--- config.mk ---
export PLATFORM = ihp-sg13g2
export DESIGN_NAME = serdes_align_ctrl
export DESIGN_NICKNAME = d
export VERILOG_FILES = /design/src/rtl/serdes_align_ctrl.sv
export SDC_FILE = /design/constraint.sdc
export NUM_CORES = 1
export LEC_CHECK = 0
export ABC_AREA = 1
export BUFFER_PORTS_ARGS = -buffer_cell sg13g2_buf_2
export CAP_MARGIN = 20
export CORE_AREA = 25 25 114 117
export DETAILED_ROUTE_END_ITERATION = 8
export DIE_AREA = 0 0 139 142
export PLACE_DENSITY = 0.63
export SETUP_SLACK_MARGIN = 0.2
export SYNTH_ARGS = -nofsm -noshare
export SYNTH_HDL_FRONTEND = slang
export SYNTH_SLANG_ARGS = --single-unit
export TNS_END_PERCENT = 10
--- constraint.sdc ---
create_clock -name clk -period 2.33 [get_ports clk]
set_clock_uncertainty 0.2 [all_clocks]
set_input_delay 0.1165 -clock clk [delete_from_list [all_inputs] [get_ports clk]]
set_output_delay 0.1165 -clock clk [all_outputs]
set_load 0.1 [all_outputs]
--- src/rtl/serdes_align_ctrl.sv ---
// Word-alignment controller for one ISERDES lane in the DIVCLK domain.
// It pulses BITSLIP until the training word repeats, then holds lock and watches for drift.
module serdes_align_ctrl #(
    parameter int unsigned DATA_WIDTH    = 8,
    parameter logic [7:0]  TRAIN_PATTERN = 8'h1E,
    parameter int unsigned SETTLE_WORDS  = 4,
    parameter int unsigned MATCH_WORDS   = 16,
    parameter int unsigned LOSS_WORDS    = 4
) (
    input  logic                  clk,
    input  logic                  resetb,
    input  logic                  start,
    input  logic                  auto_retrain,
    input  logic [DATA_WIDTH-1:0] din,
    input  logic                  din_valid,
    output logic                  bitslip,
    output logic                  aligned,
    output logic                  fail,
    output logic                  busy,
    output logic [3:0]            slip_count
);

    localparam logic [DATA_WIDTH-1:0] PATTERN     = TRAIN_PATTERN[DATA_WIDTH-1:0];
    localparam logic [3:0]            SETTLE_N    = 4'(SETTLE_WORDS);
    localparam logic [7:0]            MATCH_N     = 8'(MATCH_WORDS);
    localparam logic [3:0]            LOSS_N      = 4'(LOSS_WORDS);
    localparam logic [3:0]            SLIP_BUDGET = 4'(DATA_WIDTH);

    typedef enum logic [2:0] {
        S_IDLE,
        S_SETTLE,
        S_CHECK,
        S_SLIP,
        S_LOCKED,
        S_FAIL
    } state_t;

    state_t     r_state;
    logic [3:0] r_settle_cnt;
    logic [7:0] r_match_cnt;
    logic [3:0] r_loss_cnt;
    logic [3:0] r_slip_count;
    logic       r_bitslip;
    logic       r_aligned;
    logic       r_fail;
    logic       r_busy;

    logic       w_match;
    logic [3:0] w_settle_inc;
    logic [7:0] w_match_inc;
    logic [3:0] w_loss_inc;

    assign w_match      = (din == PATTERN);
    assign w_settle_inc = r_settle_cnt + 4'd1;
    assign w_match_inc  = r_match_cnt + 8'd1;
    assign w_loss_inc   = r_loss_cnt + 4'd1;

    always_ff @(posedge clk or negedge resetb) begin
        if (!resetb) begin
            r_state      <= S_IDLE;
            r_settle_cnt <= 4'd0;
            r_match_cnt  <= 8'd0;
            r_loss_cnt   <= 4'd0;
            r_slip_count <= 4'd0;
            r_bitslip    <= 1'b0;
            r_aligned    <= 1'b0;
            r_fail       <= 1'b0;
            r_busy       <= 1'b0;
        end else begin
            // The slip request is a single-cycle pulse; a pulse already in flight
            // finishes even when start restarts training.
            r_bitslip <= 1'b0;
            if (start) begin
                r_state      <= S_SETTLE;
                r_settle_cnt <= 4'd0;
                r_match_cnt  <= 8'd0;
                r_loss_cnt   <= 4'd0;
                r_slip_count <= 4'd0;
                r_aligned    <= 1'b0;
                r_fail       <= 1'b0;
                r_busy       <= 1'b1;
            end else begin
                case (r_state)
                    S_IDLE: begin
                        r_busy <= 1'b0;
                    end
                    S_SETTLE: begin
                        if (din_valid) begin
                            if (w_settle_inc == SETTLE_N) begin
                                r_state      <= S_CHECK;
                                r_settle_cnt <= 4'd0;
                                r_match_cnt  <= 8'd0;
                            end else begin
                                r_settle_cnt <= w_settle_inc;
                            end
                        end
                    end
                    S_CHECK: begin
                        if (din_valid) begin
                            if (w_match) begin
                                if (w_match_inc == MATCH_N) begin
                                    r_state    <= S_LOCKED;
                                    r_loss_cnt <= 4'd0;
                                    r_aligned  <= 1'b1;
                                    r_busy     <= 1'b0;
                                end else begin
                                    r_match_cnt <= w_match_inc;
                                end
                            end else if (r_slip_count < SLIP_BUDGET) begin
                                r_state   <= S_SLIP;
                                r_bitslip <= 1'b1;
                            end else begin
                                r_state <= S_FAIL;
                                r_fail  <= 1'b1;
                                r_busy  <= 1'b0;
                            end
                        end
                    end
                    S_SLIP: begin
                        r_state      <= S_SETTLE;
                        r_settle_cnt <= 4'd0;
                        if (r_slip_count != 4'hF) begin
                            r_slip_count <= r_slip_count + 4'd1;
                        end
                    end
                    S_LOCKED: begin
                        if (din_valid) begin
                            if (w_match) begin
                                r_loss_cnt <= 4'd0;
                            end else if (w_loss_inc == LOSS_N) begin
                                r_loss_cnt <= 4'd0;
                                r_aligned  <= 1'b0;
                                if (auto_retrain) begin
                                    r_state      <= S_SETTLE;
                                    r_settle_cnt <= 4'd0;
                                    r_slip_count <= 4'd0;
                                    r_busy       <= 1'b1;
                                end else begin
                                    r_state <= S_IDLE;
                                end
                            end else begin
                                r_loss_cnt <= w_loss_inc;
                            end
                        end
                    end
                    S_FAIL: begin
                        r_fail <= 1'b1;
                    end
                    default: begin
                        r_state <= S_IDLE;
                    end
                endcase
            end
        end
    end

    assign bitslip    = r_bitslip;
    assign aligned    = r_aligned;
    assign fail       = r_fail;
    assign busy       = r_busy;
    assign slip_count = r_slip_count;

endmodule

==> metrics.txt, run 1 <==
Final Non-Filler Cells 270; worst slack on hold paths approximately 68 ps; CP max FO 8; root buffer cell buf_4; vias in the first global route around 1.6k; layout cell share with drive strength beyond 1 0.137; worst-case clock buffer depth 2; Yosys reg bits 27; top cell type's share of synthesized area 0.431; cts bufs inserted 5; Max Slew Vio Count 0; # Taps 0; final core occ 0.442; CP Launch Type flop; drt first pass iters 4; pre-CTS WS between 600 and 700 ps; peak supply drop between 3000 and 4000 uV; Buffers on Ports 20; Mapped Avg Cell Area ~13 um2; GRT Util Overall 0.0392; Die Y-Extent ~140 um; CTS tree done; # IOs 21; Pint about 950 uW; core area 7680 um2; Final Hold Vio Count 0; Placed Cells between 200 and 300; power share of the combinational group 0.335; syn nets between 200 and 300; RSZ-0062 raised after global routing no; NetSw a little under 500 uW; Setup TNS 0 ps; DR vias/cell just under 6; crit end category flop; ys flop type dfrbpq_1; hold buffer count at CTS 3; via count 1,559; Hold/Removal Path Class in -> reg; P_leak 0.276 uW; placer congestion estimate between 0.4 and 0.5; Synth area leader dfrbpq_1; Mapped Cells around 240; Clk Latency, worst-skew pair ~200 ps; num rows 23; PwrDens around 430 nW/um2; Final Worst Setup Slack about 600 ps; # Post-CTS Setup Buffers 0; initial core utilization 0.400; synth cell count leaders nand2_1, inv_1, dfrbpq_1, nor2_1, nand3_1; P&R area growth vs syn 10.5%; GRT overflow 0; fin nets between 200 and 300; Reg power frac 0.538; worst rel slew slack 0.885; first-pass GRT wire length around 8.9 mm; pin count of the biggest net entering global routing 9; Final setup violation count 0; Switching Share 0.344; Post-Syn Area approximately 3000 um2; die area slightly below 20,000 um2; Max-cap violations 0; max-fanout violation count 0; data required time of the critical path between 2000 and 2500 ps; Yosys warnings 1; die width roughly 140 um; H-Tree Depth 2; Diodes inserted 0; count leader, synth nand2_1; final wirelength around 5.3 mm; Worst-Margin Slew between 200 and 300 ps; Iteration-0 DRC Markers a little over 70; antenna violation net count after detailed routing 0; CP Class reg -> reg; post_cts resized 0; top area cells in the synthesized netlist dfrbpq_1, nand2_1, nor2_1, nand3_1, inv_1; Residual DRC 0; Netlist cell types 22; post-synthesis sequential area ratio 0.431; Peak Freq just under 600 MHz; clock share of power 0.127; Final Cycle Share 0.745; status completed; Clock Sinks 27; DP Wirelength between 4 and 5 mm; critical path arrival around 1600 ps; clock transition at the registers of the reported paths 50 ps; Final min period roughly 1700 ps; initial antenna violation count 0; WL/cell 19.8 um
routing by layer:
layer	share of wire	track usage	vias to the layer above	wire length (um)
Metal5	0	0	-	0
Metal4	0.016	0.000469	0	84
Metal3	0.43	0.0602	20	2280
Metal2	0.56	0.101	682	2970
Metal1	-	-	857	-
logic make-up (layout without fill, tap and decap cells):
logic type | count (synthesis) | in the layout | synth area share
xor+xnor | 4 | 4 | 0.0189
flops | 27 | 27 | 0.431
buf+inv | 33 | 66 | 0.0651
compound gates | 32 | 32 | 0.0946
simple gates | 141 | 141 | 0.390
worst max-delay path, cell delays in order, from the launching register on:
cell and delay, ps:
dfrbpq_1 230, nand3_1 180, nor3_2 160, nand3_1 180, xnor2_1 150, nand3_1 110, nand2_2 110, buf_1 180
nand2_1 80, o21ai_1 50
flip-flops by register name, indices dropped and copies added, names as in the netlist:
name and cells:
r_match_cnt 8, r_loss_cnt 4, r_settle_cnt 4, slip_count 4, r_state 3, aligned 1
bitslip 1, busy 1, fail 1
path summary, 6_finish.rpt:
check / slack [ps] / to / cells past startpoint / start
worst max-delay path: 600 / r_match_cnt[0]$_DFFE_PN0P_ / 9 / r_match_cnt[1]$_DFFE_PN0P_
worst min-delay path: 70 / r_state[0]$_DFFE_PN0P_ / 5 / auto_retrain
worst max register to register: 600 / r_match_cnt[0]$_DFFE_PN0P_ / 9 / r_match_cnt[1]$_DFFE_PN0P_
worst min register to register: 90 / aligned$_DFFE_PN0P_ / 2 / aligned$_DFFE_PN0P_
max in group asynchronous: 1180 / fail$_DFFE_PN0P_ / 4 / resetb
min in group asynchronous: 290 / r_state[2]$_DFFE_PN0P_ / 2 / resetb
area by class of cell:
class / instances / area (um2)
clock buffer: 5 / 72.6
clock inverter: 1 / 5.44
fill: 497 / 4290
inverter: 31 / 171
multi-input combinational: 177 / 1550
sequential: 27 / 1320
timing repair buffer: 29 / 274
power groups by stage:
| stage | Clock, uW | Sequential, uW | Combinational (uW) |
|---|---|---|---|
| after floorplan | 0 | 942 | 226 |
| after detailed placement | 0 | 789 | 485 |
| after global routing | 208 | 786 | 535 |
| after global placement | 0 | 788 | 483 |
| after CTS | 193 | 778 | 491 |
| final | 184 | 779 | 485 |
through the flow:
step	instance area [um2]	total power, uW
detailed placement	3260	1270
floorplan	3070	1170
global placement	3260	1270
CTS	3390	1460
finish	3390	1450
global route	3390	1530
cell usage in the layout, fill, tap and decap left out, types with 2 or more instances in the layout:
master,n
nor2_1,27
nand2_2,4
nand2_1,53
nand3_1,21
nor2b_1,4
nor3_1,7
nand2b_1,7
buf_2,20
o21ai_1,15
buf_4,5
nand3b_1,2
dlygate4sd3_1,3
a21oi_1,17
buf_1,6
nor2_2,4
xnor2_1,3
nand4_1,7
nor3_2,2
dfrbpq_1,27
inv_1,31
(Power assumes the default switching activity.)
==> inputs of run 2 (changes only) <==
- PLACE_DENSITY: 0.63 -> 0.65
- clock period: 2.33 -> 1.5 ns (I/O delays scaled with it)
==> run 2 against run 1 <==
Via count increased by 6.9%. Die area unchanged. Register-to-register slack got worse by 590 ps. Final cell count increased by 9.6%. Sequential power increased by 57%. Sequential cell count unchanged. Sequential share of layout area decreased by 3.3 points. First-iteration DRC count increased by 2.8%. Combinational power increased by 84%. Critical path type unchanged. Critical endpoint is now r_match_cnt[7]$_DFFE_PN0P_.
==> metrics.txt, run 2 (synthesized netlist as in run 1, its figures left out) <==
most common cell after layout, fill and taps aside nand2_1 (unchanged); CP max FO 4 (was 8); antenna violation net count after detailed routing 0 (unchanged); DP Wirelength 4.59 mm (was 4.25 mm); dpl cell area 3440 um2 (was 3260 um2); Final setup violation count 0 (unchanged); critical path arrival 1360 ps (was 1610 ps); worst-case clock buffer depth 2 (unchanged); RSZ-0062 raised after global routing yes (was no); WL/cell 19.7 um (was 19.8 um); die area 19,700 um2 (unchanged); peak supply drop 7230 uV (was 3450 uV); first-pass GRT wire length 9.56 mm (was 8.91 mm); crit end category flop (unchanged); multi-input logic area 1660 um2 (was 1550 um2); # IOs 21 (unchanged); layout cell share with drive strength beyond 1 0.280 (was 0.137); Max-cap violations 0 (unchanged); # Taps 0 (unchanged); initial antenna violation count 0 (unchanged); initial core utilization 0.400 (unchanged); Hold/Removal Path Class in -> reg (unchanged); Buffers on Ports 20 (unchanged); GRT Util Overall 0.0422 (was 0.0392); max reg flops 8 (unchanged); root buffer cell buf_4 (unchanged); pin count of the biggest net entering global routing 9 (unchanged); DR vias/cell 5.63 (was 5.77); Final min period 1490 ps (was 1730 ps); worst slack on hold paths 23.0 ps (was 68.0 ps); P_leak 0.261 uW (was 0.276 uW); worst rel slew slack 0.913 (was 0.885); Final Cycle Share 0.996 (was 0.745); most frequent cells in the layout nand2_1, inv_1, buf_2 (was nand2_1, inv_1, nor2_1, dfrbpq_1, nand3_1); CP Launch Type flop (unchanged); num rows 23 (unchanged); Clk Latency, worst-skew pair 200 ps (about the same); data required time of the critical path 1360 ps (was 2200 ps); H-Tree Depth 2 (unchanged); sequential cell area 1340 um2 (was 1320 um2); max-fanout violation count 0 (unchanged); Residual DRC 0 (unchanged); CTS tree done (unchanged); GRT overflow 0 (unchanged); CP Class reg -> reg (unchanged); FILL cells 468 (was 497); via count 1,666 (was 1,559); vias in the first global route 1,721 (was 1,612); Final Hold Vio Count 0 (unchanged); Diodes inserted 0 (unchanged); Iteration-0 DRC Markers 74 (was 72); status completed (unchanged); P&R area growth vs syn 22.4% (was 10.5%); Die Y-Extent 142 um (unchanged); core area 7680 um2 (unchanged); die width 139 um (unchanged); PwrDens 641 nW/um2 (was 427 nW/um2); Clock Sinks 27 (unchanged); largest reg by FF count r_match_cnt (unchanged); placer congestion estimate 0.461 (was 0.464); post-route cell area 3760 um2 (was 3390 um2); cts bufs inserted 5 (unchanged); Max Slew Vio Count 0 (unchanged); fin nets 308 (was 284); clock transition at the registers of the reported paths 50 ps (about the same); Worst-Margin Slew 217 ps (was 288 ps); final wirelength 5.84 mm (was 5.33 mm); drt first pass iters 4 (unchanged); Peak Freq 670 MHz (was 576 MHz)
[run 2: report_power, final]
group          internal, uW  switching, uW  total [uW]
clock                   140            154         294
sequential             1160           63.1        1220
combinational           275            615         890
[run 2: cell type report]
| cell class | count | area share |
|---|---|---|
| Multi-Input combinational cell | 177 | 0.443 |
| Sequential cell | 27 | 0.357 |
| Timing Repair Buffer | 53 | 0.129 |
| Inverter | 31 | 0.0473 |
| Clock buffer | 7 | 0.0232 |
| Clock inverter | 1 | 0.00145 |
[run 2: worst max-delay path, stage by stage (launching register included)]
cell and delay [ps]:
dfrbpq_2 190, nand3_1 140, nor3_2 110, nand3_1 170, xnor2_1 150, nand3_1 110
nand2_2 90, buf_2 100, nand2_2 50, o21ai_1 40
[run 2: final timing paths]
path	start	end	slack (ps)	depth (start not counted)
setup reg to reg	r_match_cnt[0]$_DFFE_PN0P_	r_match_cnt[7]$_DFFE_PN0P_	7	9
hold / removal	auto_retrain	r_state[0]$_DFFE_PN0P_	20	5
max in group asynchronous	resetb	r_loss_cnt[2]$_DFFE_PN0P_	540	3
min in group asynchronous	resetb	r_match_cnt[3]$_DFFE_PN0P_	280	2
setup / recovery	r_match_cnt[0]$_DFFE_PN0P_	r_match_cnt[7]$_DFFE_PN0P_	7	9
hold reg to reg	aligned$_DFFE_PN0P_	aligned$_DFFE_PN0P_	90	2
[run 2: timing repair]
action | in CTS | in global routing
hold endpoints to repair | 5 | 0
resized for setup | 7 | 27
hold buffers | 3 | 0
setup buffers | 5 | 0
endpoints found under the setup margin | 25 | 27
pin swaps | 6 | 14
[run 2: metal layers]
| metal | share of wire | wire (um) | vias to the layer above | track usage |
|---|---|---|---|---|
| Metal3 | 0.39 | 2250 | 40 | 0.0607 |
| Metal4 | 0.039 | 227 | 0 | 0.00188 |
| Metal5 | 0 | 0 | - | 0 |
| Metal2 | 0.58 | 3360 | 716 | 0.113 |
| Metal1 | - | - | 910 | - |
[run 2: per-stage QoR]
stage / util / total power [uW] / std cells / setup slack (ps) / TNS, ps
2_1_floorplan: - / 1840 / 237 / 76.3 / 0
4_1_cts: 0.477 / 2370 / 296 / 34.1 / 0
6_report: 0.489 / 2410 / 296 / 6.62 / 0
3_5_place_dp: 0.448 / 2050 / 280 / -25.7 / -107
5_1_grt: 0.489 / 2530 / 296 / -117 / -1340
3_3_place_gp: 0.448 / 2040 / 280 / -37.2 / -108
==> inputs of run 3 (changes only) <==
- PLACE_DENSITY: 0.65 -> 0.63
- clock period: 1.5 -> 1.4 ns (I/O delays scaled with it)
==> run 3 against run 2 <==
The flow now finishes with violations (negative setup slack). Largest power group unchanged. Critical path depth increased by 1. First-iteration DRC count decreased by 1.4%. Clock-buffer cell count unchanged. Register-to-register slack got worse by 90 ps. Power increased by 10%. Maximum frequency increased by 0.91%. Via count increased by 4.8%. Largest cell class unchanged. Sequential cell count unchanged. Sequential power increased by 7%. Routed wire length increased by 6.8%. Global-route usage increased by 0.20 points.
==> metrics.txt, run 3 (synthesized netlist as in run 1, its figures left out) <==
Clock Sinks 27 (unchanged); peak supply drop 4890 uV (was 7230 uV); layout cell share with drive strength beyond 1 0.263 (was 0.280); pre-CTS WS -34.5 ps (was -25.7 ps); violated checks negative setup slack; FILL cells 473 (was 468); largest reg by FF count r_match_cnt (unchanged); Buffers on Ports 20 (unchanged); initial antenna violation count 0 (unchanged); pin count of the biggest net entering global routing 9 (unchanged); RSZ-0062 raised after global routing yes (unchanged); Max Slew Vio Count 0 (unchanged); P_leak 0.242 uW (was 0.261 uW); CP max FO 8 (was 4); Clk Latency, worst-skew pair 200 ps (about the same); max reg flops 8 (unchanged); num rows 23 (unchanged); die area 19,700 um2 (unchanged); Worst-Margin Slew 223 ps (was 217 ps); Residual DRC 0 (unchanged); P&R area growth vs syn 31.5% (was 22.4%); Metal2 WL 3.54 mm (was 3.36 mm); most frequent cells in the layout buf_1, nand2_1, inv_1 (was nand2_1, inv_1, buf_2); Final Cycle Share 1.06 (was 0.996); Final setup violation count 11 (was 0); Metal4 WL 131 um (was 227 um); via count 1,746 (was 1,666); die width 139 um (unchanged); WL/cell 18.8 um (was 19.7 um); Placed Cells 303 (was 280); fin nets 343 (was 308); # IOs 21 (unchanged); DR vias/cell 5.27 (was 5.63); cts bufs inserted 5 (unchanged); DP Wirelength 4.66 mm (was 4.59 mm); placer congestion estimate 0.466 (was 0.461); Diodes inserted 0 (unchanged); Final Worst Setup Slack -79.9 ps (was 6.62 ps); routed length on Metal3 2.57 mm (was 2.25 mm); Power Total 2660 uW (was 2410 uW); first-pass GRT wire length 10.2 mm (was 9.56 mm); Setup TNS -585 ps (was 0 ps); antenna violation net count after detailed routing 0 (unchanged); drt first pass iters 4 (unchanged); GRT Util Overall 0.0441 (was 0.0422); root buffer cell buf_4 (unchanged); CP Class reg -> reg (unchanged); worst slack on hold paths 25.7 ps (was 23.0 ps); initial core utilization 0.400 (unchanged); Hold/Removal Path Class in -> reg (unchanged); Peak Freq 676 MHz (was 670 MHz); Final Hold Vio Count 0 (unchanged); core area 7680 um2 (unchanged); Die Y-Extent 142 um (unchanged); Final min period 1480 ps (was 1490 ps); # Taps 0 (unchanged); GRT overflow 0 (unchanged); vias in the first global route 1,848 (was 1,721); final wirelength 6.24 mm (was 5.84 mm); max-fanout violation count 0 (unchanged); CTS tree done (unchanged); PwrDens 660 nW/um2 (was 641 nW/um2); worst rel slew slack 0.911 (was 0.913); clock transition at the registers of the reported paths 50 ps (about the same); CP Launch Type flop (unchanged); most common cell after layout, fill and taps aside buf_1 (was nand2_1); worst-case clock buffer depth 2 (unchanged); Iteration-0 DRC Markers 73 (was 74); Final Non-Filler Cells 331 (was 296); Max-cap violations 0 (unchanged); critical path arrival 1350 ps (was 1360 ps); status finished, violations left (was completed); crit end category flop (unchanged); data required time of the critical path 1270 ps (was 1360 ps); H-Tree Depth 2 (unchanged)
-- run 3: layout make-up --
cell class | count | area, um2 | area share
multi-input combinational | 177 | 1660 | 0.413
sequential | 27 | 1340 | 0.333
timing repair buffer | 88 | 755 | 0.187
inverter | 31 | 180 | 0.0445
clock buffer | 7 | 87.1 | 0.0216
clock inverter | 1 | 5.44 | 0.00135
-- run 3: worst max-delay path, cell delays in order (launching register included) --
cell and delay [ps]:
dfrbpq_2 190, nand3_1 130, nor3_2 140, nand3_1 120, buf_1 110, xnor2_1 100, nand3_1 110, nand2_2 80
buf_8 100, nand2_2 40, o21ai_1 40
-- run 3: worst paths after layout --
check	start	endpoint	slack, ps	cells past startpoint
hold / removal	auto_retrain	r_state[0]$_DFFE_PN0P_	30	5
min in group asynchronous	resetb	r_settle_cnt[0]$_DFFE_PN0P_	280	2
max in group asynchronous	resetb	slip_count[0]$_DFFE_PN0P_	420	3
setup / recovery	r_match_cnt[0]$_DFFE_PN0P_	r_match_cnt[1]$_DFFE_PN0P_	-80	10
hold reg to reg	r_match_cnt[3]$_DFFE_PN0P_	r_match_cnt[3]$_DFFE_PN0P_	100	2
setup reg to reg	r_match_cnt[0]$_DFFE_PN0P_	r_match_cnt[1]$_DFFE_PN0P_	-80	10
-- run 3: where the power goes --
group	switching [uW]	total, uW	internal (uW)
clock	175	325	151
sequential	64.1	1310	1250
combinational	671	1030	355
-- run 3: metal layers --
layer / global-route usage / part of all wire / up-vias
Metal2: 0.114 / 0.57 / 744
Metal5: 0 / 0 / -
Metal3: 0.0683 / 0.41 / 24
Metal4: 0 / 0.021 / 0
Metal1: - / - / 978
-- run 3: stage by stage --
step / utilization / area (um2)
2_1_floorplan: - / 3100
3_3_place_gp: 0.474 / 3640
3_5_place_dp: 0.474 / 3640
4_1_cts: 0.517 / 3970
5_1_grt: 0.525 / 4030
6_report: 0.525 / 4030
-- run 3: repair_timing --
action	in CTS	in global routing
gates resized for setup	24	11
hold buffers	3	0
setup buffers	14	3
hold endpoints to repair	5	0
cloned	0	0
setup endpoints to repair	25	27
pin swaps	12	10
